===== config.mk =====
export PLATFORM = ihp-sg13g2
export DESIGN_NAME = vend_coin_arbiter
export DESIGN_NICKNAME = d
export VERILOG_FILES = /design/src/rtl/vend_coin_arbiter.sv
export SDC_FILE = /design/constraint.sdc
export NUM_CORES = 1
export LEC_CHECK = 0
export ABC_AREA = 1
export BUFFER_PORTS_ARGS = -buffer_cell sg13g2_buf_4
export CAP_MARGIN = 20
export CORE_ASPECT_RATIO = 1.1
export CORE_MARGIN = 20
export CORE_UTILIZATION = 39
export CTS_CLUSTER_DIAMETER = 200
export DETAILED_ROUTE_END_ITERATION = 6
export GPL_TIMING_DRIVEN = 0
export PLACE_DENSITY_LB_ADDON = 0.2
export SLEW_MARGIN = 20
export SYNTH_ARGS = -nofsm -noshare
export SYNTH_HDL_FRONTEND = slang
export SYNTH_SLANG_ARGS = --single-unit

===== constraint.sdc =====
create_clock -name clk -period 1.2 [get_ports clk]
set_input_delay 0.18 -clock clk [delete_from_list [all_inputs] [get_ports clk]]
set_output_delay 0.18 -clock clk [all_outputs]
set_load 0.005 [all_outputs]

===== src/rtl/vend_coin_arbiter.sv =====
// Two-slot coin arbiter in front of one vending core.
// Per-slot coin FIFOs, round-robin grant, timeout abort with refund.
module vend_coin_arbiter #(
  parameter int FIFO_DEPTH  = 4,
  parameter int TIMEOUT     = 16,
  parameter int PRICE_UNITS = 3
) (
  input  logic       clk,
  input  logic       rst,
  input  logic [1:0] coin_a,
  input  logic [1:0] coin_b,
  output logic       reject_a,
  output logic       reject_b,
  output logic [1:0] core_in,
  output logic       core_rst,
  input  logic       core_out,
  input  logic [1:0] core_change,
  output logic       vend_a,
  output logic       vend_b,
  output logic [1:0] change_a,
  output logic [1:0] change_b,
  output logic [2:0] refund_a,
  output logic       refund_vld_a,
  output logic [2:0] refund_b,
  output logic       refund_vld_b,
  output logic       busy,
  output logic       owner
);

  localparam int AW = $clog2(FIFO_DEPTH);
  localparam int TW = $clog2(TIMEOUT);
  localparam logic [2:0] PRICE = 3'(PRICE_UNITS);
  localparam logic [TW-1:0] TLAST = TW'(TIMEOUT - 1);

  typedef enum logic [1:0] {
    IDLE  = 2'd0,
    FEED  = 2'd1,
    ABORT = 2'd2
  } state_t;

  state_t state, nxt;

  logic [1:0]    mem [2][FIFO_DEPTH];
  logic [AW:0]   wp [2];
  logic [AW:0]   rp [2];
  logic [1:0]    coin [2];
  logic [1:0]    head [2];
  logic [1:0]    empty, full;
  logic [1:0]    push, pop, rej;

  logic          rr;
  logic [2:0]    credit;
  logic [TW-1:0] timer;
  logic          grant, gsel;
  logic          feed_pop, vend_now, abort_now;
  logic [3:0]    sum;

  assign coin[0] = coin_a;
  assign coin[1] = coin_b;

  // FIFO status and push/pop/reject decisions per slot
  always_comb begin
    for (int s = 0; s < 2; s++) begin
      empty[s] = (wp[s] == rp[s]);
      full[s]  = (wp[s][AW] != rp[s][AW]) &&
                 (wp[s][AW-1:0] == rp[s][AW-1:0]);
      head[s]  = mem[s][rp[s][AW-1:0]];
      pop[s]   = feed_pop && (owner == s[0]);
      push[s]  = (coin[s] == 2'b01 || coin[s] == 2'b10) &&
                 (!full[s] || pop[s]);
      rej[s]   = (coin[s] == 2'b11) ||
                 ((coin[s] != 2'b00) && full[s] && !pop[s]);
    end
  end

  // FIFO storage and pointers
  always_ff @(posedge clk) begin
    if (!rst) begin
      for (int s = 0; s < 2; s++) begin
        wp[s] <= '0;
        rp[s] <= '0;
      end
    end else begin
      for (int s = 0; s < 2; s++) begin
        if (push[s]) begin
          mem[s][wp[s][AW-1:0]] <= coin[s];
          wp[s] <= wp[s] + 1'b1;
        end
        if (pop[s]) rp[s] <= rp[s] + 1'b1;
      end
    end
  end

  // FSM state register
  always_ff @(posedge clk) begin
    if (!rst) state <= IDLE;
    else      state <= nxt;
  end

  // FSM next state and per-cycle control decisions
  always_comb begin
    nxt       = state;
    grant     = 1'b0;
    gsel      = rr;
    feed_pop  = 1'b0;
    vend_now  = 1'b0;
    abort_now = 1'b0;
    unique case (state)
      IDLE: begin
        if (!empty[0] || !empty[1]) begin
          grant = 1'b1;
          if (empty[0])      gsel = 1'b1;
          else if (empty[1]) gsel = 1'b0;
          nxt = FEED;
        end
      end
      FEED: begin
        if (core_out) begin
          vend_now = 1'b1;
          nxt      = IDLE;
        end else begin
          feed_pop = !empty[owner] && (credit < PRICE);
          if (!feed_pop && timer == TLAST) begin
            abort_now = 1'b1;
            nxt       = ABORT;
          end
        end
      end
      ABORT:   nxt = IDLE;
      default: nxt = IDLE;
    endcase
  end

  // saturating credit update for the coin being popped
  always_comb begin
    sum = {1'b0, credit} + {2'b00, head[owner]};
  end

  // transaction bookkeeping and registered outputs
  always_ff @(posedge clk) begin
    if (!rst) begin
      rr       <= 1'b0;
      owner    <= 1'b0;
      credit   <= '0;
      timer    <= '0;
      core_in  <= 2'b00;
      vend_a   <= 1'b0;
      vend_b   <= 1'b0;
      change_a <= 2'b00;
      change_b <= 2'b00;
      reject_a <= 1'b0;
      reject_b <= 1'b0;
    end else begin
      core_in  <= feed_pop ? head[owner] : 2'b00;
      vend_a   <= vend_now && !owner;
      vend_b   <= vend_now && owner;
      change_a <= (vend_now && !owner) ? core_change : 2'b00;
      change_b <= (vend_now && owner) ? core_change : 2'b00;
      reject_a <= rej[0];
      reject_b <= rej[1];
      if (grant) begin
        owner  <= gsel;
        credit <= '0;
        timer  <= '0;
      end else if (state == FEED) begin
        if (vend_now) begin
          credit <= '0;
          timer  <= '0;
          rr     <= ~owner;
        end else if (feed_pop) begin
          credit <= sum[3] ? 3'd7 : sum[2:0];
          timer  <= '0;
        end else if (!abort_now) begin
          timer <= timer + 1'b1;
        end
      end else if (state == ABORT) begin
        credit <= '0;
        timer  <= '0;
        rr     <= ~owner;
      end
    end
  end

  assign busy         = (state != IDLE);
  assign core_rst     = (state == ABORT);
  assign refund_vld_a = core_rst && !owner;
  assign refund_vld_b = core_rst && owner;
  assign refund_a     = refund_vld_a ? credit : 3'd0;
  assign refund_b     = refund_vld_b ? credit : 3'd0;

endmodule


==> impl_metrics.ini, run 1 <==
[global_route]
grt_use_total = 0.05677
overflow = 0
grt_pass1_wl_um = 14970
antenna_found_initial = 0
grt_pass1_vias = 2609
grt_max_degree = 9

[setup_path]
worstPathRequired_ns = 1.32
cp-end-kind = flip-flop
critPathKind = flip-flop to flip-flop
critical_path.max_fanout = 3
startpoint_type = flip-flop
crit_arrival_ns = 1.51

[layout]
multi_input_area_um2 = 2310
drive_gt1_frac = 0.2099
final_core_util = 0.5318
nets = 490
n_antenna_cell = 0
syn_to_final_growth_pct = 30.51
stdcell_count = 486
regArea_um2 = 2410
fillCellCount = 742

[timing]
setup_viol = 34
holdWs_ns = 0.09900
timing.final.crit_period_ns = 1.390
rsz0062_at_grt = yes
drv_slew = 0
finalHoldViolCount = 0
drv_fanout = 0
layout_setup_ws_ns = -0.1900
fin_setup_tns_ns = -4.428
worstMarginPinSlew_ns = 0.2493
finClkSkew_ns = 0.01056
finalCritPeriodShare = 1.158
slew_headroom = 0.9006
max_freq_mhz = 719.4

[power]
ir_drop_v = 0.006858
p_seq_frac = 0.630
clkPwrFrac = 0.158
switching_share = 0.2362
power_density_nw_per_um2 = 666.3
internal-power_mw = 3.270
power_leakage_nw = 376.4
p_sw_mw = 1.011
p_comb_frac = 0.213

[detailed_routing]
drc = 0
wl_metal4_um = 268
drtAntennaViolNets = 0
drt-initial-drc-count = 186
finalWirelength_um = 9233
wl_metal2_um = 5040
num_vias = 2613
avgViaCountPerCell = 5.377
metal3_length_um = 3925
drt_pass1_iterations = 4
wl_per_cell_um = 19.00

[placement]
routabilityCongestion = 0.4902
place_inst = 437
dp_hpwl_um = 6744
portBuffers = 29

[floorplan]
io_pins = 30
tapCellCount = 0
die_area_um2 = 23230
die_x_um = 147.1
rows = 30
initial_utilization = 0.4075
core_area_um2 = 12080
dieHeight_um = 157.9

[cts]
cts_root_buf = buf_4
numCtsBuffers = 9
clock_latency_ns = 0.24
cts.sinks = 49
cts_buffer_depth = 2
path_clk_slew_ns = 0.05
ctsHtreeMaxLevel = 3
cts_tree = done

[outcome]
outcome = finished, violations left
violations = setup timing

[synth]
post-synth-top-count-cell = nand2_1
netlist_top_cells_area = dfrbpq_1, nand2_1, nor2_1
ys.flop_type = dfrbpq_1
synth.avg_cell_area_um2 = 13.91
yosys_warnings = 1
netlist.area_leader.share = 0.4875
synthDistinctLibCells = 25
syn_inst = 354
syn-cell-area_um2 = 4924
synth-seq-cells = 49
yosys-top-cells-count = nand2_1, dfrbpq_1, inv_1, nor2_1, nand3_1
synth_area_leader_cell = dfrbpq_1
synth-seq-area-share = 0.4875

[min_path]
hp-class = input pin to flip-flop

[flow_run]
cap_violations = 0
## timing repair
action                                 CTS  global route
endpoints found under the hold margin    0             0
hold buffers                             0             0
gates cloned                             0             0
setup endpoints to repair               46            46
pin swaps                               13            12
resized for setup                       37            21
setup buffers                           24            10
## state kept, by name, indices dropped and copies added (netlist names)
register	count
mem	16
vend_b	1
owner	1
rp	6
change_b	2
credit	3
core_in	2
wp	6
rr	1
vend_a	1
reject_b	1
state	2
timer	4
change_a	2
reject_a	1
## critical path, cell delays in order (launching register included)
cell and delay, ns:
dfrbpq_2 0.21, buf_16 0.08, xnor2_1 0.10, nand2_2 0.05, nor3_2 0.04, nor2b_2 0.07
nand4_1 0.20, nand2_2 0.09, nand3_1 0.16, buf_2 0.13, nor2b_2 0.07, nand2_1 0.06
nand2_1 0.03
## placed cells by master (no fill, tap or decap), types with 7 or more instances in the layout
cell      count
nand2_2      10
dfrbpq_1     44
o21ai_1      11
a21oi_1      17
nor2b_1      11
buf_2         8
buf_4        39
tiehi        49
inv_2         9
nor2_1       26
buf_1        31
nand4_1      19
xnor2_1       7
inv_1        40
nand3_1      22
nand2_1      81
nand2b_1      7
nor3_1        7
nor2_2       11
nor3_2        7
## logic make-up (layout without fill, tap and decap cells)
group | Yosys count | after routing | synth area share
xor+xnor | 9 | 9 | 0.02653
flops | 49 | 49 | 0.4875
other cells | 1 | 49 | 0.001474
buf+inv | 51 | 135 | 0.06595
simple gates | 213 | 213 | 0.3615
compound gates | 31 | 31 | 0.05711
## final timing paths
check,start,end,slack [ns],depth (start not counted)
max,rp[0][3]$_SDFFCE_PN0P_,mem[0][9]$_DFFE_PP_,-0.19,12
min,core_change[0],change_a[0]$_SDFF_PN0_,0.1,2
max reg2reg,rp[0][3]$_SDFFCE_PN0P_,mem[0][9]$_DFFE_PP_,-0.19,12
min reg2reg,mem[0][1]$_DFFE_PP_,mem[0][1]$_DFFE_PP_,0.30,2
## power by group through the flow
stage	Clock, mW	Combinational (mW)	Sequential (mW)
after floorplan	0	0.556	2.68
after global placement	0	0.731	2.72
after detailed placement	0	0.758	2.72
after CTS	0.695	0.846	2.70
after global routing	0.759	1.02	2.72
final	0.674	0.911	2.70
## layout make-up
class,instances,share of cell area
repair buffers,69,0.1313
tie cells,49,0.05534
inverters,43,0.04094
clock inverters,7,0.005929
plain buffers,7,0.01186
flip-flops and latches,49,0.3749
clock buffers,9,0.02033
multi-input cells,253,0.3594
## through the flow
step | worst slack [ns] | power, mW | area, µm²
6_report | -0.1900 | 4.282 | 6427
2_1_floorplan | -0.01219 | 3.237 | 5280
5_1_grt | -0.3154 | 4.494 | 6427
3_5_place_dp | -0.4449 | 3.482 | 5744
3_3_place_gp | -0.2781 | 3.451 | 5701
4_1_cts | -0.1450 | 4.240 | 6225
## per-layer routing
metal | vias to the layer above | share of wire | global-route usage
Metal1 | 1387 | - | -
Metal2 | 1175 | 0.55 | 0.1511
Metal3 | 51 | 0.43 | 0.08498
Metal4 | 0 | 0.029 | 0
Metal5 | - | 0 | 0
No activity file was read; power rests on OpenSTA's default activity.
==> run 2, diff against run 1 <==
Settings changed: BUFFER_PORTS_ARGS -buffer_cell sg13g2_buf_4 to -buffer_cell sg13g2_buf_2.
==> impl_metrics.ini, run 2 (synthesis gave the netlist of run 1 again) <==
[setup_path]
crit_buf_inv = 5
max_stage_delay_ns = 0.20
crit_family = simple AND/OR/NAND/NOR gates
critPathKind = flip-flop to flip-flop
crit_path_top_delay_cell = dfrbpq_2
r2r-end = wp[0][1]$_SDFFCE_PN0P_
critical_path.max_fanout = 3
startpoint_type = flip-flop
r2r_start = rp[0][3]$_SDFFCE_PN0P_
r2r_slack_ns = -0.13
rr_worst_depth = 14
path_cells = buf_8 -> xnor2_1 -> nand2_2 -> nor3_2 -> nor2b_2 -> nand4_1 -> buf_2 -> a21oi_2 -> buf_1 -> buf_2 -> nand2_2 -> inv_2 -> nand2b_1 -> nand2_1
worstPathRequired_ns = 1.32
cp-end-kind = flip-flop
crit_arrival_ns = 1.45

[detailed_routing]
drt_pass1_iterations = 4
drt-initial-drc-count = 117
avgViaCountPerCell = 5.142
drc = 0
finalWirelength_um = 8947
num_vias = 2540
wl_per_cell_um = 18.11
drtAntennaViolNets = 0

[cts]
ctsHtreeMaxLevel = 3
cts_buffer_depth = 2
cts_root_buf = buf_4
path_clk_slew_ns = 0.05
cts.sinks = 49
numCtsBuffers = 9
ctsHoldBuffers = 0
clock_latency_ns = 0.23
cts_tree = done

[global_route]
grtUsagemetal2 = 0.1362
grt.busiest_layer = Metal2
grt_pass1_vias = 2469
antenna_found_initial = 0
grtUsagemetal3 = 0.08287
grt_pass1_wl_um = 14080
grt_use_total = 0.05297
overflow = 0
grt_max_degree = 9
metal4_usage = 0

[placement]
dp_hpwl_um = 6438
portBuffers = 29
routabilityCongestion = 0.4930
placed_area_um2 = 5587

[timing]
max_freq_mhz = 750.1
finalCritPeriodShare = 1.111
timing.final.crit_period_ns = 1.333
setup_viol = 32
rsz0062_at_grt = yes
layout_setup_ws_ns = -0.1331
drv_slew = 0
worstMarginPinSlew_ns = 0.2554
finClkSkew_ns = 0.003917
fin_setup_tns_ns = -2.678
drv_fanout = 0
finalHoldViolCount = 0
slew_headroom = 0.8982

[floorplan]
rows = 30
core_area_um2 = 12080
die_x_um = 147.1
initial_utilization = 0.4075
tapCellCount = 0
dieHeight_um = 157.9
io_pins = 30
die_area_um2 = 23230

[min_path]
worstHoldPathCells = 2
hold_end = change_b[1]$_SDFF_PN0_
hp-class = input pin to flip-flop
min_from = core_change[1]

[layout]
nets = 498
final_core_util = 0.5194
syn_to_final_growth_pct = 27.45
largest_reg_flops = 16
final_common_cell = nand2_1
n_antenna_cell = 0
mostFrequentLayoutCells = nand2_1, tiehi, buf_1, inv_1, dfrbpq_1
drive_gt1_frac = 0.2166
final_cell_area_um2 = 6276

[power]
power_leakage_nw = 382.1
ir_drop_v = 0.004584
power_density_nw_per_um2 = 680.9

[flow_run]
cap_violations = 0

[outcome]
violations = setup timing
outcome = finished, violations left
-- run 2: worst max path at each step --
stage / to / start / cells past startpoint / slack (ns)
floorplan: mem[0][10]$_DFFE_PP_ / rp[0][3]$_SDFFCE_PN0P_ / 11 / -0.01
global placement: mem[0][13]$_DFFE_PP_ / owner$_SDFFE_PN0P_ / 9 / -0.26
detailed placement: mem[0][12]$_DFFE_PP_ / rp[0][3]$_SDFFCE_PN0P_ / 12 / -0.41
CTS: mem[0][12]$_DFFE_PP_ / rp[0][3]$_SDFFCE_PN0P_ / 11 / -0.13
global route: mem[0][12]$_DFFE_PP_ / wp[0][5]$_SDFFCE_PN0P_ / 9 / -0.23
finish: wp[0][1]$_SDFFCE_PN0P_ / rp[0][3]$_SDFFCE_PN0P_ / 14 / -0.13
-- run 2: area by class of cell --
class                      instances  area [µm²]
fill                             743        5808
sequential                        49        2422
multi-input combinational        253        2313
timing repair buffer              79       714.9
tie                               49       355.6
inverter                          43       263.1
clock buffer                       9       130.6
clock inverter                     7       38.10
buffer                             5       38.10
-- run 2: repair_timing --
action | CTS | global route
endpoints found under the setup margin | 45 | 45
hold endpoints to repair | 0 | 0
resized for setup | 37 | 29
setup buffers | 24 | 25
pin swaps | 11 | 23
-- run 2: power by group --
group | internal, mW | switching (mW)
Combinational | 0.390 | 0.517
Clock | 0.294 | 0.367
Sequential | 2.59 | 0.118
-- run 2: per-stage QoR --
| stage | hold slack (ns) | setup slack [ns] | cells | power (mW) |
|---|---|---|---|---|
| 2_1_floorplan | 0.2680 | -0.01219 | 402 | 3.237 |
| 3_3_place_gp | 0.2785 | -0.2610 | 431 | 3.432 |
| 3_5_place_dp | 0.2800 | -0.4105 | 437 | 3.451 |
| 4_1_cts | 0.09322 | -0.1312 | 473 | 4.225 |
| 5_1_grt | 0.08715 | -0.2279 | 494 | 4.507 |
| 6_report | 0.1091 | -0.1331 | 494 | 4.274 |
-- run 2: worst register-to-register path, stage delays in order (launching register included) --
cell and delay [ns]:
dfrbpq_2 0.20, buf_8 0.08, xnor2_1 0.09, nand2_2 0.05, nor3_2 0.04, nor2b_2 0.07
nand4_1 0.13, buf_2 0.13, a21oi_2 0.09, buf_1 0.08, buf_2 0.07, nand2_2 0.06
inv_2 0.05, nand2b_1 0.05, nand2_1 0.04
-- run 2: layer usage --
metal	routed length (µm)	vias to the layer above
Metal1	-	1399
Metal2	4815	1095
Metal3	3813	46
Metal4	318	0
Metal5	0	-
